### config.mk
export PLATFORM = ihp-sg13g2
export DESIGN_NAME = debug_run_controller_flat
export DESIGN_NICKNAME = d
export VERILOG_FILES = /design/src/rtl/debug_run_controller_if.sv /design/src/rtl/debug_run_controller.sv /design/src/flat_wrapper.sv
export SDC_FILE = /design/constraint.sdc
export NUM_CORES = 1
export LEC_CHECK = 0
export BUFFER_PORTS_ARGS = -buffer_cell sg13g2_buf_2
export CAP_MARGIN = 10
export CORE_MARGIN = 35
export CORE_UTILIZATION = 30
export CTS_BUF_LIST = sg13g2_buf_4 sg13g2_buf_8 sg13g2_buf_16
export CTS_CLUSTER_DIAMETER = 100
export CTS_CLUSTER_SIZE = 5
export DETAILED_ROUTE_END_ITERATION = 12
export PLACE_DENSITY = 0.46
export SLEW_MARGIN = 10
export SYNTH_ARGS = -nofsm -noshare
export SYNTH_HDL_FRONTEND = slang
export SYNTH_SLANG_ARGS = --single-unit
### constraint.sdc
create_clock -name i_clk -period 1.7 [get_ports i_clk]
set_input_delay 0.085 -clock i_clk [delete_from_list [all_inputs] [get_ports i_clk]]
set_output_delay 0.085 -clock i_clk [all_outputs]
set_load 0.02 [all_outputs]
### src/rtl/debug_run_controller_if.sv
// Debug-link port bundle for debug_run_controller: UART rx/tx bytes, pipeline halt, IF-stage controls.
// master is the controller side; slave is the UART / IF-stage side.
interface debug_run_controller_if #(
    parameter int SIZE_REG_MEM = 32,
    parameter int SIZE_ADDR    = 6
);
    logic [7:0]              i_rx_data;
    logic                    i_rx_valid;
    logic                    i_flag_halt;
    logic                    i_tx_ready;
    logic [7:0]              o_tx_data;
    logic                    o_tx_valid;
    logic [SIZE_REG_MEM-1:0] o_instruction_debug;
    logic                    o_flag_instruction_debug;
    logic [SIZE_ADDR-1:0]    o_load_addr;
    logic                    o_flag_start_pc;
    logic                    o_enable;

    modport master (
        input  i_rx_data, i_rx_valid, i_flag_halt, i_tx_ready,
        output o_tx_data, o_tx_valid, o_instruction_debug, o_flag_instruction_debug,
               o_load_addr, o_flag_start_pc, o_enable
    );

    modport slave (
        output i_rx_data, i_rx_valid, i_flag_halt, i_tx_ready,
        input  o_tx_data, o_tx_valid, o_instruction_debug, o_flag_instruction_debug,
               o_load_addr, o_flag_start_pc, o_enable
    );
endinterface

### src/rtl/debug_run_controller.sv
// Debug-link sequencer: loads program words from UART bytes, then runs/steps the PC; DEBUG_STEP_EN adds 'S'.
// Latency: write strobe 1 cycle after last byte of a word, ACK 1 cycle after final write, run pulse 1 cycle after 'C'.
// Backpressure: response held stable on o_tx_valid until i_tx_ready; rx bytes outside IDLE/GET_* are dropped.
module debug_run_controller #(
    parameter int SIZE_REG_MEM = 32,
    parameter int MEM_DEPTH    = 64,
    parameter int SIZE_ADDR    = 6
) (
    input  logic                   i_clk,
    input  logic                   i_reset,
    debug_run_controller_if.master dbg
);
    localparam int         BYTES_PER_WORD = SIZE_REG_MEM / 8;
    localparam logic [7:0] LAST_BYTE      = 8'(BYTES_PER_WORD - 1);
    localparam logic [7:0] DEPTH_MAX      = 8'(MEM_DEPTH);
    localparam logic [7:0] CMD_LOAD       = 8'h4C;
    localparam logic [7:0] CMD_RUN        = 8'h43;
`ifdef DEBUG_STEP_EN
    localparam logic [7:0] CMD_STEP       = 8'h53;
`endif
    localparam logic [7:0] RSP_ACK        = 8'h06;
    localparam logic [7:0] RSP_NAK        = 8'h15;
    localparam logic [7:0] RSP_HALT       = 8'h48;

    typedef enum logic [2:0] {
        IDLE,
        GET_COUNT,
        GET_BYTE,
        WRITE,
        RUN,
`ifdef DEBUG_STEP_EN
        STEP,
`endif
        SEND
    } state_t;

    state_t                  state, state_nxt;
    logic [SIZE_REG_MEM-1:0] word, word_nxt;
    logic [7:0]              byte_cnt, byte_cnt_nxt;
    logic [7:0]              count, count_nxt;
    logic [7:0]              word_cnt, word_cnt_nxt;
    logic [7:0]              tx_byte, tx_byte_nxt;

    always_ff @(posedge i_clk) begin
        if (i_reset) begin
            state    <= IDLE;
            word     <= '0;
            byte_cnt <= '0;
            count    <= '0;
            word_cnt <= '0;
            tx_byte  <= '0;
        end else begin
            state    <= state_nxt;
            word     <= word_nxt;
            byte_cnt <= byte_cnt_nxt;
            count    <= count_nxt;
            word_cnt <= word_cnt_nxt;
            tx_byte  <= tx_byte_nxt;
        end
    end

    always_comb begin
        state_nxt                    = state;
        word_nxt                     = word;
        byte_cnt_nxt                 = byte_cnt;
        count_nxt                    = count;
        word_cnt_nxt                 = word_cnt;
        tx_byte_nxt                  = tx_byte;
        dbg.o_tx_data                = '0;
        dbg.o_tx_valid               = 1'b0;
        dbg.o_instruction_debug      = '0;
        dbg.o_flag_instruction_debug = 1'b0;
        dbg.o_load_addr              = '0;
        dbg.o_flag_start_pc          = 1'b0;
        dbg.o_enable                 = 1'b0;

        case (state)
            IDLE: begin
                if (dbg.i_rx_valid) begin
                    case (dbg.i_rx_data)
                        CMD_LOAD: state_nxt = GET_COUNT;
                        CMD_RUN:  state_nxt = RUN;
`ifdef DEBUG_STEP_EN
                        CMD_STEP: state_nxt = STEP;
`endif
                        default: begin
                            tx_byte_nxt = RSP_NAK;
                            state_nxt   = SEND;
                        end
                    endcase
                end
            end
            GET_COUNT: begin
                if (dbg.i_rx_valid) begin
                    if (dbg.i_rx_data == 8'd0 || dbg.i_rx_data > DEPTH_MAX) begin
                        tx_byte_nxt = RSP_NAK;
                        state_nxt   = SEND;
                    end else begin
                        count_nxt    = dbg.i_rx_data;
                        word_cnt_nxt = '0;
                        byte_cnt_nxt = '0;
                        state_nxt    = GET_BYTE;
                    end
                end
            end
            GET_BYTE: begin
                // MSB-first: each new byte pushes the earlier ones toward the top
                if (dbg.i_rx_valid) begin
                    word_nxt = (word << 8) | SIZE_REG_MEM'(dbg.i_rx_data);
                    if (byte_cnt == LAST_BYTE) begin
                        byte_cnt_nxt = '0;
                        state_nxt    = WRITE;
                    end else begin
                        byte_cnt_nxt = byte_cnt + 8'd1;
                    end
                end
            end
            WRITE: begin
                dbg.o_flag_instruction_debug = 1'b1;
                dbg.o_instruction_debug      = word;
                dbg.o_load_addr              = SIZE_ADDR'(word_cnt);
                word_cnt_nxt                 = word_cnt + 8'd1;
                if (word_cnt + 8'd1 == count) begin
                    tx_byte_nxt = RSP_ACK;
                    state_nxt   = SEND;
                end else begin
                    state_nxt   = GET_BYTE;
                end
            end
            RUN: begin
                dbg.o_flag_start_pc = 1'b1;
                dbg.o_enable        = 1'b1;
                if (dbg.i_flag_halt) begin
                    tx_byte_nxt = RSP_HALT;
                    state_nxt   = SEND;
                end
            end
`ifdef DEBUG_STEP_EN
            STEP: begin
                dbg.o_flag_start_pc = 1'b1;
                dbg.o_enable        = 1'b1;
                tx_byte_nxt         = dbg.i_flag_halt ? RSP_HALT : RSP_ACK;
                state_nxt           = SEND;
            end
`endif
            SEND: begin
                // tx_byte is only loaded on entry here, so the byte stays put while stalled
                dbg.o_tx_valid = 1'b1;
                dbg.o_tx_data  = tx_byte;
                if (dbg.i_tx_ready) state_nxt = IDLE;
            end
            default: state_nxt = IDLE;
        endcase
    end
endmodule

### src/flat_wrapper.sv
// flat-port wrapper written by rule: the top's interface ports become plain ports
module debug_run_controller_flat 
#(
    parameter int SIZE_REG_MEM = 32,
    parameter int MEM_DEPTH    = 64,
    parameter int SIZE_ADDR    = 6
)
  (i_clk, i_reset, dbg_i_rx_data, dbg_i_rx_valid, dbg_i_flag_halt, dbg_i_tx_ready, dbg_o_tx_data, dbg_o_tx_valid, dbg_o_instruction_debug, dbg_o_flag_instruction_debug, dbg_o_load_addr, dbg_o_flag_start_pc, dbg_o_enable);
  debug_run_controller_if #(.SIZE_REG_MEM(SIZE_REG_MEM), .SIZE_ADDR(SIZE_ADDR)) dbg_i ();
  input  logic i_clk;
  input  logic i_reset;
  input wire logic [$bits(dbg_i.i_rx_data)-1:0] dbg_i_rx_data;
  input wire logic [$bits(dbg_i.i_rx_valid)-1:0] dbg_i_rx_valid;
  input wire logic [$bits(dbg_i.i_flag_halt)-1:0] dbg_i_flag_halt;
  input wire logic [$bits(dbg_i.i_tx_ready)-1:0] dbg_i_tx_ready;
  output wire logic [$bits(dbg_i.o_tx_data)-1:0] dbg_o_tx_data;
  output wire logic [$bits(dbg_i.o_tx_valid)-1:0] dbg_o_tx_valid;
  output wire logic [$bits(dbg_i.o_instruction_debug)-1:0] dbg_o_instruction_debug;
  output wire logic [$bits(dbg_i.o_flag_instruction_debug)-1:0] dbg_o_flag_instruction_debug;
  output wire logic [$bits(dbg_i.o_load_addr)-1:0] dbg_o_load_addr;
  output wire logic [$bits(dbg_i.o_flag_start_pc)-1:0] dbg_o_flag_start_pc;
  output wire logic [$bits(dbg_i.o_enable)-1:0] dbg_o_enable;
  assign dbg_i.i_rx_data = dbg_i_rx_data;
  assign dbg_i.i_rx_valid = dbg_i_rx_valid;
  assign dbg_i.i_flag_halt = dbg_i_flag_halt;
  assign dbg_i.i_tx_ready = dbg_i_tx_ready;
  assign dbg_o_tx_data = dbg_i.o_tx_data;
  assign dbg_o_tx_valid = dbg_i.o_tx_valid;
  assign dbg_o_instruction_debug = dbg_i.o_instruction_debug;
  assign dbg_o_flag_instruction_debug = dbg_i.o_flag_instruction_debug;
  assign dbg_o_load_addr = dbg_i.o_load_addr;
  assign dbg_o_flag_start_pc = dbg_i.o_flag_start_pc;
  assign dbg_o_enable = dbg_i.o_enable;
  debug_run_controller #(.SIZE_REG_MEM(SIZE_REG_MEM), .MEM_DEPTH(MEM_DEPTH), .SIZE_ADDR(SIZE_ADDR)) u_core (.i_clk(i_clk), .i_reset(i_reset), .dbg(dbg_i));
endmodule
After elaboration in Yosys (flattened, before gate mapping)

Cells that the tools add are included.

RAM bits: 0
Register bits: 67
Output and inout bits: 50
Memories: 0
Bits in latches: 0
Memory bits (read-only): 0
Logic and storage cells: 72
Bits of input ports: 13

Bitwise operators: 2
Multiplexer cells: 29
$lt $le $gt $ge: 1
Shift operators: 0
Add/sub/neg operators: 2
Equal/unequal tests: 19
Divide/modulo/power cells: 0
Reductions and logical operators: 13
Multiply operators: 0

Operator list:

| operator                                                              | count |
|---|---|
| 8-bit 2-to-1 mux                                                      | 11 |
| 32-bit 2-to-1 mux                                                     | 1 |
| 32-bit by 8-bit bitwise OR with 32-bit output                         | 1 |
| 8-bit case mux with 2 select lines                                    | 2 |
| 8-bit case mux with 4 select lines                                    | 1 |
| 3-bit 2-to-1 mux                                                      | 8 |
| 3-bit case mux with 6 select lines                                    | 1 |
| 8-bit by 1-bit adder with 8-bit output (second input constant)        | 2 |
| 8-bit by 7-bit == test with 1-bit output (second input constant)      | 2 |
| 2-bit != test (second input constant)                                 | 7 |
| 8-bit by 2-bit == test with 1-bit output (second input constant)      | 1 |
| 8-bit == test                                                         | 1 |
| 8-bit by 7-bit > comparator with 1-bit output (second input constant) | 1 |
| 8-bit logical NOT                                                     | 1 |
| 7-bit AND reduction                                                   | 1 |
| 3-bit by 2-bit == test with 1-bit output (second input constant)      | 2 |
| 3-bit == test (second input constant)                                 | 2 |
| 6-bit 2-to-1 mux                                                      | 1 |
| 2-bit by 1-bit != test with 1-bit output (second input constant)      | 3 |
| 3-bit case mux with 2 select lines                                    | 1 |
| 3-bit AND reduction                                                   | 2 |
| 6-bit AND reduction                                                   | 1 |
| 4-bit AND reduction                                                   | 1 |
| 2-bit nonzero test                                                    | 2 |
| other kinds (8)                                                       | 10 |

Longest topological paths before layout

Gate-level depths: netlist of run 1.

Word-level depth: 5
Depth in mapped cells: 8
Mapped depth without buffers: 7

Worst setup path after synthesis of run 1

Ideal clock, no wire load.

Kind: flip-flop to flip-flop
From: reg u_core.word_cnt[1]
To: reg u_core.tx_byte[1]
Period minus slack after synthesis: 1.338 ns
Library setup time: 0.126 ns
Buffers on the path: 0
Stages on the path, launching flop included: 8
Slack: 0.362 ns
Required time: 1.574 ns
Arrival time: 1.212 ns
Path through: dfrbpq_1 nand4_1 nor4_1 a221oi_1 a221oi_1 a21o_2 nand3_1 a21oi_1

Word-level cells in the longest chain between the ends: 4

Ends and longest elaborated chain:

| element                                            | line                        | source |
|---|---|---|
| from (decl)                                        | debug_run_controller.sv:41  | `logic [7:0] word_cnt, word_cnt_nxt;` |
| from (signal assigned)                             | debug_run_controller.sv:57  | `word_cnt <= word_cnt_nxt;` |
| 8-bit by 1-bit adder with 8-bit output             | debug_run_controller.sv:123 | `if (word_cnt + 8'd1 == count) begin` |
| 8-bit == test                                      | debug_run_controller.sv:123 |  |
| 2-bit by 1-bit != test with 1-bit output (no line) | -                           |  |
| 7-bit AND reduction (no line)                      | -                           |  |
| to (signal assigned)                               | debug_run_controller.sv:58  | `tx_byte <= tx_byte_nxt;` |
| to (decl)                                          | debug_run_controller.sv:42  | `logic [7:0] tx_byte, tx_byte_nxt;` |

Every way passes these cells.
A chain may end at the register's enable or synchronous reset.

Worst setup path in the final report of run 1

From: reg u_core.word_cnt[0]
To: reg u_core.tx_byte[1]

The elaborated chain is that of the path after synthesis.

==> results summary, run 1 <==
The overall die width came out at 216 um. The later pin in the worst-skew pair is clocked with a latency of 0.29 ns. The pin slew with the least headroom to its limit is 0.254 ns. The combinational family with the most area after synthesis is simple AND/OR/NAND/NOR gates. The clock tree skew after final layout is 0.00158 ns. The synthesized instance count is 428. The total core area came out at 20300 sq um. The buffer and inverter count on the worst path is 0. The count of pins on the block boundary is 63. The class of the tightest hold or removal check is input port to flip-flop.

The final reports fail on max-fanout violations. The highest ir drop seen on vdd is 43300 uV. The detail route stage leaves a number of antenna-violating nets equal to 0. The number of buffers created by CTS is 17.

The number of hold violations in the final report came to 0. The area overhead of the layout relative to synthesis came out at 31.8%. After detailed routing, the average wire length per cell comes to 25.3 um.

The detailed-routing iteration count for the pre-antenna-repair pass came out at 4. The largest net degree at the start of global routing is 17. For this design, the sink count on the clock tree is 63. The run finished, with violations left. The die height came out at 216 um. The filler cells instantiated in the layout total 1320. The max-fanout violation count came out at 1.

Traced cell by cell, the critical path runs through nand4_1 > nor3_2 > a221oi_1 > a221oi_1 > a21oi_2 > o21ai_1 > a21oi_1. Global routing used 4.36% of the available tracks. The final-stage net count came out at 602. The register bit total from synthesis came out at 63. The final RePlAce weighted congestion came out at 0.497.

On the worst path, the slowest cell contributes a delay of 0.25 ns. The time the worst path needs with I/O delays and setup is 1.51 ns. The tightest hold margin is 0.0189 ns.

The cell type with the largest total area after synthesis is dfrbpq_1. The initial core utilization came out at 31.3%. The worst setup path is launched from a flip-flop. The maximum net fanout on the critical path came out at 8. The total via count after detailed routing is 3114. The via count of the first global-routing pass is 3397. The initial antenna violation count came out at 0.

By count the netlist is led by nand2_1 (92), dfrbpq_1 (63), a21oi_1 (56), and2_1 (51), nor2_1 (27). The maximum achievable frequency came out at 0.663 GHz. The average via count per standard cell is 5.30.

The power per cell area is 574 nW/um^2. TritonCTS built the clock tree. Among all flip-flop cells after synthesis, the most frequent one is dfrbpq_1. The number of port buffers is 60.

The antenna diode instance count came out at 0. The combined area of the multi-input logic cells is 3000 sq um. Max-cap violations in this run came to 0. In the post-synthesis netlist, the cell with the most instances is nand2_1. The HPWL after detailed placement is 11900 um. The post-synthesis sequential area ratio came out at 48.5%. The buffer depth of the longest clock path came out at 2. The clock-pin slew reported for the worst setup and hold paths after clock tree synthesis came out at 0.03 ns. In this run the number of H-tree levels came out at 4. Row generation in the floorplan step produced 37 rows. The highest-delay cell along the critical path is dfrbpq_1. The top cell type by area accounts for 48.5% of the synthesized area. The DRC violation count after routing is 0. In the synthesized netlist, mux cells make up 0% of the area.

The simple-gate area share of the yosys netlist came out at 30.4%. The mean cell area of the mapped netlist came out at 14.9 sq um. Setup violations remaining at the end of the flow were counted as 0. Setup repair after global routing left no endpoint under its margin. Cells with a size suffix above 1 make up 15.6% of the layout.

The critical path in this run is classified as flip-flop to flip-flop. The required time at the worst-slack endpoint is 1.87 ns. The share of the synthesized area in compound gates (AO/OA/AOI/OAI) is 13.7%. The family of cells with the greatest summed delay on the critical path is compound AO/OA/AOI/OAI gates. Setup total negative slack on the finished layout was measured at 0 ns. In the final layout, flip-flops and latches occupy 3090 sq um.

Among the stages of the critical path, the cell type that occurs most often is a221oi_1. The first-pass GRT wire length came out at 22400 um. The mapped netlist covers 6360 sq um.

The total length of routed wires is 14900 um. The yosys synthesis warning count is 1. The max-slew violation count was 0.

The count of cell types in the netlist is 36. The final critical-path share of the clock period is 88.7%. The leftover overflow at the end of global routing came out at 0. Sorting the synthesized cells by area gives the leading types as dfrbpq_1 (49%), nand2_1 (10%), a21oi_1 (8.0%). The floorplan step defined a die boundary enclosing 46500 sq um. At the worst endpoint, the arrival time is 1.67 ns. The leakage dissipation is 783 nW. The tree is rooted in a buf_8. Summing the areas of all xor and xnor instances in the mapped netlist gives 2.97% of the synthesized area.

The initial detailed-routing violation count is 82. The sort of element at the end of the critical path is a flip-flop. The inserted tap cell count came out at 0. The worst slew margin relative to its limit came out at 89.9%.
## metrics by stage
stage / instances / power [mW] / util (%) / setup slack [ns] / cell area [sq um]
finish: 588 / 4.81 / 41.2 / 0.192 / 8380
global route: 588 / 5.01 / 41.2 / 0.0357 / 8380
CTS: 587 / 4.85 / 41.1 / 0.0648 / 8370
detailed placement: 561 / 2.87 / 36.8 / 0.164 / 7480
global placement: 561 / 2.87 / 36.8 / 0.194 / 7480
floorplan: 491 / 2.64 / - / 0.362 / 6820
## flip-flops by register name, summed over array words and instances, names as in the netlist
register         count
u_core.word_cnt      8
u_core.byte_cnt      8
u_core.word         32
u_core.tx_byte       4
u_core.state         3
u_core.count         8
## kinds of logic after synthesis
group,after synthesis
AOI/OAI and AO/OA,89
other,2
DFF,63
and+or+nand+nor,225
buffers and inverters,36
xor gates and xnor gates,13
## routing by layer
layer / vias to the layer above / global-route usage [%] / wire length [um]
Metal3: 15 / 7.06 / 6400
Metal4: 0 / 0 / 57
Metal1: 1725 / - / -
Metal2: 1374 / 10.8 / 8410
Metal5: - / 0 / 0
## path summary, 6_finish.rpt
kind / start / endpoint / slack (ns) / depth (start not counted)
setup reg to reg: u_core.word_cnt[0] / u_core.tx_byte[1] / 0.19 / 7
hold reg to reg: u_core.word[24] / u_core.word[24] / 0.30 / 2
hold / removal: dbg_i_rx_data[2] / u_core.count[2] / 0.02 / 3
setup / recovery: u_core.word_cnt[0] / u_core.tx_byte[1] / 0.19 / 7
## power by group
group / internal (mW) / total [mW] / switching [mW]
Sequential: 2.13 / 2.19 / 0.0579
Clock: 1.41 / 1.95 / 0.540
Combinational: 0.266 / 0.676 / 0.410
Total: 3.80 / 4.81 / 1.01
## worst reg2reg max path, stage by stage (launching register included)
cell	delay (ns)
dfrbpq_1	0.25
nand4_1	0.25
nor3_2	0.17
a221oi_1	0.13
a221oi_1	0.24
a21oi_2	0.15
o21ai_1	0.12
a21oi_1	0.08
## layout by cell type, fill, tap and decap left out, drive strengths merged, types with 11 or more instances in the layout
cell    instances
buf           114
nor2           28
a21oi          57
inv            11
nand2          93
dfrbpq         63
nand3          11
o21ai          18
and2           51
tiehi          63
## cell type report
type | instances | area share, %
Multi-Input combinational cell | 327 | 35.8
Timing Repair Buffer | 105 | 12.1
Clock inverter | 1 | 0.0649
Tie cell | 65 | 5.63
Inverter | 10 | 0.671
Sequential cell | 63 | 36.8
Clock buffer | 17 | 8.94
## timing repair
item	in CTS	in global routing
setup endpoints to repair	0	15
setup buffers	0	1
resized for setup	0	1
hold buffers	8	0
endpoints found under the hold margin	9	0
Note: power is estimated with default switching activity, not from simulation.
==> run 2: changes to the inputs <==
--- a/config.mk
+++ b/config.mk
@@ -8,12 +8,13 @@
 export BUFFER_PORTS_ARGS = -buffer_cell sg13g2_buf_2
 export CAP_MARGIN = 10
 export CORE_MARGIN = 35
-export CORE_UTILIZATION = 30
+export CORE_UTILIZATION = 45
 export CTS_BUF_LIST = sg13g2_buf_4 sg13g2_buf_8 sg13g2_buf_16
 export CTS_CLUSTER_DIAMETER = 100
 export CTS_CLUSTER_SIZE = 5
 export DETAILED_ROUTE_END_ITERATION = 12
-export PLACE_DENSITY = 0.46
+export GPL_ROUTABILITY_DRIVEN = 0
+export PLACE_DENSITY = 0.76
 export SLEW_MARGIN = 10
 export SYNTH_ARGS = -nofsm -noshare
 export SYNTH_HDL_FRONTEND = slang
==> run 2 against run 1 <==
The run still ends with max-fanout violations unresolved. First-iteration DRC count increased by 110%. Via count increased by 5.2%. Clock skew increased by 0.0023 ns. Power decreased by 0.40%. Combinational power decreased by 4.1%. Sequential share of layout area increased by 0.34 points. Non-clock buffer count decreased by 5. Worst hold slack improved by 0.11 ns. Register-to-register slack got worse by 0.08 ns.
==> results summary, run 2 (same netlist as run 1, synthesis figures left out) <==
The most common cell after layout, fill and taps aside is nand2_1 (unchanged). The family of cells with the greatest summed delay on the critical path is compound AO/OA/AOI/OAI gates (unchanged). The class of the tightest hold or removal check is input port to flip-flop (unchanged).

The number of hold violations in the final report is 0 (unchanged). The insertion delay of the later-clocked pin in the worst-skew pair came to 0.45 ns (was 0.29 ns). The cell with the most instances on the worst path is a221oi_1 (unchanged). The number of endpoints failing setup at the final stage came out at 0 (unchanged). The nature of the critical path startpoint is a flip-flop (unchanged).

The initial core utilization came out at 47.3% (was 31.3%). The capture point of the critical path is u_core.tx_byte[1] (unchanged). The number of buffers created by CTS is 17 (unchanged). The H-tree depth came out at 4 (unchanged). The setup fix buffers added after clock tree synthesis came out at 0 (unchanged). The routed wire length on Metal4 is 266 um (was 57 um). The clock sink total is 63 (unchanged). The leftover overflow at the end of global routing came to 0 (unchanged). The average via count per standard cell is 5.62 (was 5.30).

The flip-flop count of the largest register after layout is 32 (unchanged). The number of placement rows was 30 (was 37). The average routed wire per standard cell is 24.2 um (was 25.3 um). Commonest non-fill, non-tap cells in the layout: nand2_1 (92), buf_2 (63), dfrbpq_1 (63), tiehi (63), a21oi_1 (56) (unchanged).

The maximum achievable frequency came out at 0.629 GHz (was 0.663 GHz). The start of the worst register-to-register path is u_core.word_cnt[1] (was u_core.word_cnt[0]). The setup slack on the worst flop-to-flop path came out at 0.11 ns (was 0.19 ns). The first-pass GRT wire length came out at 21700 um (was 22400 um). The pin slew with the least headroom to its limit is 0.377 ns (was 0.254 ns).

The cell chosen for the clock root is buf_4 (was buf_8). The overall fraction of global-route tracks in use came to 5.26% (was 4.36%). The endpoint of the worst-slack reg-to-reg timing path is u_core.tx_byte[1] (unchanged). The total length of routed wires is 14100 um (was 14900 um). The initial detailed-routing violation count is 169 (was 82).

RSZ-0062 raised after global routing: no (unchanged). Worst path cell trace: nand4_1 > nor3_2 > a221oi_1 > a221oi_1 > a21oi_2 > o21ai_1 > a21oi_1 (unchanged). The area taken by flip-flops and latches came out at 3090 sq um (unchanged). The via count of the first global-routing pass came out at 3284 (was 3397). The total core area came to 13400 sq um (was 20300 sq um). The number of routed nets with antenna violations came out at 0 (unchanged). The max-fanout violation count came out at 1 (unchanged). The die area came out at 35700 sq um (was 46500 sq um). The count of pins on the block boundary came out at 63 (unchanged). The detailed-routing wirelength on Metal2 was 7800 um (was 8410 um).

The area overhead of the layout relative to synthesis is 30.6% (was 31.8%). The DRC violation count after routing came to 0 (unchanged). The worst slew margin relative to its limit came to 85.0% (was 89.9%). The required time at the worst-slack endpoint came to 2.03 ns (was 1.87 ns). The power per cell area was 577 nW/um^2 (was 574 nW/um^2). The top routing layer in use was Metal5 (was Metal4). The highest ir drop seen on vdd is 20400 uV (was 43300 uV).

The detailed-routing iteration count for the pre-antenna-repair pass is 4 (unchanged). The critical path arrival came out at 1.92 ns (was 1.67 ns). The category of the critical setup timing path is flip-flop to flip-flop (unchanged). The die height was 189 um (was 216 um). Violations in the final reports: max-fanout violations (unchanged). The buffer depth of the longest clock path is 2 (unchanged). Outcome: complete, but fails checks (unchanged). The combined area of the multi-input logic cells is 3000 sq um (unchanged).

The inserted tap cell count is 0 (unchanged). The final critical-path share of the clock period came out at 93.5% (was 88.7%). The total via count after detailed routing is 3277 (was 3114). The count of cells along the worst register-to-register path is 7 (unchanged). The total of max-cap violations is 0 (unchanged). The largest stage delay on the critical path is 0.31 ns (was 0.25 ns). The launch point of the worst path is u_core.word_cnt[1] (was u_core.word_cnt[0]). The number of fill cells in the layout is 717 (was 1320).

The critical path depth in cells was 7 (unchanged). The clock tree skew after final layout came out at 0.00389 ns (was 0.00158 ns). The initial antenna violation count is 0 (unchanged). The register with the highest flop count is u_core.word (unchanged). The tightest hold margin came out at 0.130 ns (was 0.0189 ns). The time the worst path needs with I/O delays and setup is 1.59 ns (was 1.51 ns). The clock-pin slew reported for the worst setup and hold paths after clock tree synthesis is 0.03 ns (about the same). The share of post-route cells with drive strength above 1 came out at 15.3% (was 15.6%). The clock tree from TritonCTS is built (unchanged).

The buffer and inverter count on the worst path came out at 0 (unchanged). The max-slew violation count is 0 (unchanged). The Metal3 wire length was 6020 um (was 6400 um). The highest-delay cell along the critical path is nand4_1 (was dfrbpq_1). The final HPWL from detailed placement came to 11100 um (was 11900 um).

The final total negative setup slack came out at 0 ns (unchanged). The final-stage net count came out at 597 (was 602). The leakage dissipation came out at 369 nW (was 783 nW). The antenna diode instance count came out at 0 (unchanged).

The largest net degree at the start of global routing was 17 (unchanged). The maximum net fanout on the critical path came out at 8 (unchanged). The number of port buffers is 60 (unchanged). The overall die width is 189 um (was 216 um).

The sort of element at the end of the critical path is a flip-flop (unchanged).
## run 2: changes by cell type in the layout (fill, tap and decap cells not counted)
cell,delta
dlygate4sd3_1,+3
buf_4,+2
buf_1,-5
buf_8,-5
## run 2: worst reg2reg max path, stage delays in order (launching register included)
cell and delay (ns):
dfrbpq_1 0.26, nand4_1 0.31, nor3_2 0.18, a221oi_1 0.12
a221oi_1 0.24, a21oi_2 0.14, o21ai_1 0.13, a21oi_1 0.08
## run 2: where the power goes
group	total [mW]	internal, mW	switching [mW]
clock network	1.96	1.44	0.527
logic	0.648	0.242	0.405
registers	2.18	2.13	0.0541
total	4.79	3.80	0.986
## run 2: how the worst min path moves through the flow
stage | start | to | depth (start not counted)
2_1_floorplan | dbg_i_rx_data[0] | u_core.count[0] | 2
3_3_place_gp | i_reset | u_core.byte_cnt[2] | 2
3_5_place_dp | dbg_i_flag_halt | u_core.tx_byte[3] | 3
4_1_cts | dbg_i_tx_ready | u_core.state[0] | 6
5_1_grt | dbg_i_tx_ready | u_core.state[0] | 6
6_report | dbg_i_tx_ready | u_core.state[2] | 6
## run 2: layout make-up
class                      count  area share [%]
tie                           65            5.68
inverter                      10           0.677
clock buffer                  17            8.91
multi-input combinational    327            36.1
sequential                    63            37.2
timing repair buffer         100            11.4
clock inverter                 1          0.0655
## run 2: layer usage
metal,GRT usage (%),up-vias
Metal1,-,1724
Metal2,13.2,1482
Metal3,8.27,69
Metal4,0,2
Metal5,0,-
## run 2: what timing repair did
item,4_1_cts,5_1_grt
pin swaps,0,1
resized for setup,2,3
setup endpoints to repair,9,15
hold endpoints to repair,23,0
gates cloned,0,0
hold buffers,11,0
## run 2: through the flow
stage	std cells	utilization (%)	worst slack (ns)	total power, mW	instance area, sq um
final	583	61.8	0.111	4.79	8300
after global routing	583	61.8	0.00168	4.97	8300
after CTS	583	61.7	0.0594	4.82	8300
after detailed placement	554	54.8	0.159	2.82	7370
after global placement	554	54.8	0.233	2.81	7370
after floorplan	491	-	0.362	2.64	6820
==> run 3: changes to the inputs <==
--- a/config.mk
+++ b/config.mk
@@ -14,7 +14,7 @@
 export CTS_CLUSTER_SIZE = 5
 export DETAILED_ROUTE_END_ITERATION = 12
 export GPL_ROUTABILITY_DRIVEN = 0
-export PLACE_DENSITY = 0.76
+export PLACE_DENSITY = 0.67
 export SLEW_MARGIN = 10
 export SYNTH_ARGS = -nofsm -noshare
 export SYNTH_HDL_FRONTEND = slang
==> run 3 against run 2 <==
Global-route usage is essentially flat. Critical path type is now flip-flop to output port. Power up 0.10%. Largest cell class unchanged. Critical path depth is the same. Largest power group unchanged. The run still ends with max-fanout violations unresolved.
==> results summary, run 3 (same netlist as run 1, synthesis figures left out) <==
The highest ir drop seen on vdd came to 7970 uV (was 20400 uV). The most common cell after layout, fill and taps aside is nand2_1 (unchanged). The final total negative setup slack is 0 ns (unchanged). The nature of the critical path startpoint is a flip-flop (unchanged). The maximum net fanout on the critical path is 8 (unchanged). The leftover overflow at the end of global routing came out at 0 (unchanged). The largest stage delay on the critical path was 0.23 ns (was 0.31 ns).

The post-place setup slack came to 0.156 ns (was 0.159 ns). The number of hold violations in the final report is 0 (unchanged). The final critical-path share of the clock period is 92.6% (was 93.5%). The final HPWL from detailed placement is 11000 um (was 11100 um). The largest net degree at the start of global routing came to 17 (unchanged). The share of post-route cells with drive strength above 1 is 16.0% (was 15.3%). The area overhead of the layout relative to synthesis came out at 30.8% (was 30.6%). The via count of the first global-routing pass is 3373 (was 3284). The count of non-filler cells in the finished layout came out at 583 (unchanged). The detailed-routing iteration count for the pre-antenna-repair pass came out at 4 (unchanged). The max-slew violation count came out at 0 (unchanged). The post-route core utilization was 61.9% (was 61.8%). The time the worst path needs with I/O delays and setup came out at 1.57 ns (was 1.59 ns). The cell with the most instances on the worst path is buf_2 (was a221oi_1).

The detailed-routing wirelength on Metal2 is 7720 um (was 7800 um). The overall fraction of global-route tracks in use is 5.30% (was 5.26%). The antenna diode instance count is 0 (unchanged). The total length of routed wires is 13900 um (was 14100 um). The average routed wire per standard cell was 23.8 um (was 24.2 um). The flip-flop count of the largest register after layout came out at 32 (unchanged). The clock tree skew after final layout is 0.00321 ns (was 0.00389 ns). The initial core utilization came to 47.3% (unchanged). The final-stage net count is 597 (unchanged). Worst path cell trace: nor2b_1 > nand2_2 > inv_4 > buf_2 > buf_1 > and2_1 > buf_2 (was nand4_1 > nor3_2 > a221oi_1 > a221oi_1 > a21oi_2 > o21ai_1 > a21oi_1). The pin slew with the least headroom to its limit is 0.361 ns (was 0.377 ns). The worst slew margin relative to its limit came out at 85.6% (was 85.0%). The highest-delay cell along the critical path is dfrbpq_1 (was nand4_1). The die height was 189 um (unchanged). The post-route total power came out at 4.80 mW (was 4.79 mW). The buffer depth of the longest clock path is 2 (unchanged). The initial antenna violation count is 0 (unchanged). The category of the critical setup timing path is flip-flop to output port (was flip-flop to flip-flop).

The H-tree depth came out at 4 (unchanged). The number of port buffers is 60 (unchanged). The critical path arrival was 1.49 ns (was 1.92 ns). The routed wire length on Metal4 is 194 um (was 266 um). The inserted tap cell count came out at 0 (unchanged). RSZ-0062 raised after global routing: no (unchanged). The initial detailed-routing violation count was 152 (was 169). The family of cells with the greatest summed delay on the critical path is buffers and inverters (was compound AO/OA/AOI/OAI gates). The clock sink total is 63 (unchanged). The average via count per standard cell was 5.48 (was 5.62). The clock tree from TritonCTS is built (unchanged). The insertion delay of the later-clocked pin in the worst-skew pair is 0.45 ns (about the same). The number of routed nets with antenna violations came out at 0 (unchanged).

The tightest hold margin is 0.0202 ns (was 0.130 ns). The clock-pin slew reported for the worst setup and hold paths after clock tree synthesis came out at 0.03 ns (about the same). The standard cell area after detailed placement is 7360 sq um (was 7370 sq um). The number of fill cells in the layout is 714 (was 717). Commonest non-fill, non-tap cells in the layout: nand2_1 (91), buf_2 (65), dfrbpq_1 (63), tiehi (63), a21oi_1 (56) (was nand2_1 (92), buf_2 (63), dfrbpq_1 (63), tiehi (63), a21oi_1 (56)). The total core area was 13400 sq um (unchanged). The Metal3 wire length was 5950 um (was 6020 um). Outcome: complete, but fails checks (unchanged). The count of pins on the block boundary was 63 (unchanged). The die area is 35700 sq um (unchanged). The class of the tightest hold or removal check is input port to flip-flop (unchanged). The max-fanout violation count is 1 (unchanged). The register with the highest flop count is u_core.word (unchanged).

The post-route standard cell area excluding fillers came out at 8320 sq um (was 8300 sq um). The maximum achievable frequency was 0.635 GHz (was 0.629 GHz). The power per cell area is 577 nW/um^2 (about the same). The first-pass GRT wire length was 21900 um (was 21700 um). The number of placement rows is 30 (unchanged). The number of endpoints failing setup at the final stage came out at 0 (unchanged). The buffer and inverter count on the worst path came to 4 (was 0). The number of buffers created by CTS came out at 17 (unchanged). The worst path setup slack after routing came to 0.126 ns (was 0.111 ns).

Violations in the final reports: max-fanout violations (unchanged). The overall die width is 189 um (unchanged). The DRC violation count after routing came out at 0 (unchanged). The setup slack on the worst flop-to-flop path is 0.13 ns (was 0.11 ns). The sort of element at the end of the critical path is an output port (was flip-flop). The cell chosen for the clock root was buf_4 (unchanged). The total via count after detailed routing came out at 3196 (was 3277).

The leakage dissipation is 371 nW (was 369 nW). The required time at the worst-slack endpoint is 1.62 ns (was 2.03 ns). The post-placement cell count came to 553 (was 554). The total of max-cap violations is 0 (unchanged).
==> run 3: changes by cell type in the layout (fill, tap and decap cells not counted) <==
cell,delta
and2_1,-1
and2_2,+1
buf_1,-2
buf_2,+2
inv_2,-1
inv_4,+1
nand2_1,-1
nand2_2,+1
==> run 3: timing repair <==
action / 4_1_cts / 5_1_grt
setup endpoints to repair: 19 / 25
endpoints found under the hold margin: 26 / 0
pin swaps: 0 / 1
gates resized for setup: 2 / 4
setup buffers: 0 / 1
hold buffers: 11 / 0
==> run 3: path summary, 6_finish.rpt <==
check	startpoint	endpoint	depth (start not counted)
worst max register to register	u_core.state[2]	u_core.count[6]	7
worst min register to register	u_core.word[30]	u_core.word[30]	2
worst max-delay path	u_core.state[2]	dbg_o_instruction_debug[16]	7
worst min-delay path	dbg_i_rx_valid	u_core.count[2]	4
==> run 3: layout make-up <==
cell class	instances	area, sq um	share of cell area (%)
clock inverters	1	5.44	0.0654
clock buffers	17	740	8.90
inverters	10	59.9	0.720
repair buffers	100	951	11.4
flip-flops and latches	63	3090	37.1
multi-input cells	327	3000	36.1
tie cells	65	472	5.67
==> run 3: metal layers <==
metal	share of wire (%)	track usage, %	up-vias
Metal2	56	13.3	1419
Metal5	0	0	-
Metal3	43	8.36	51
Metal1	-	-	1726
Metal4	1.4	0	0
==> run 3: worst register-to-register path, stage by stage (launching register included) <==
cell	delay, ns
dfrbpq_1	0.23
nor2b_1	0.14
nor2b_1	0.15
and4_1	0.24
and2_2	0.19
nand2_1	0.08
a21oi_1	0.06
dlygate4sd3_1	0.36
==> run 3: power by group <==
part	switching (mW)	internal, mW
clock network	0.527	1.44
logic	0.410	0.242
registers	0.0552	2.13
total	0.992	3.80
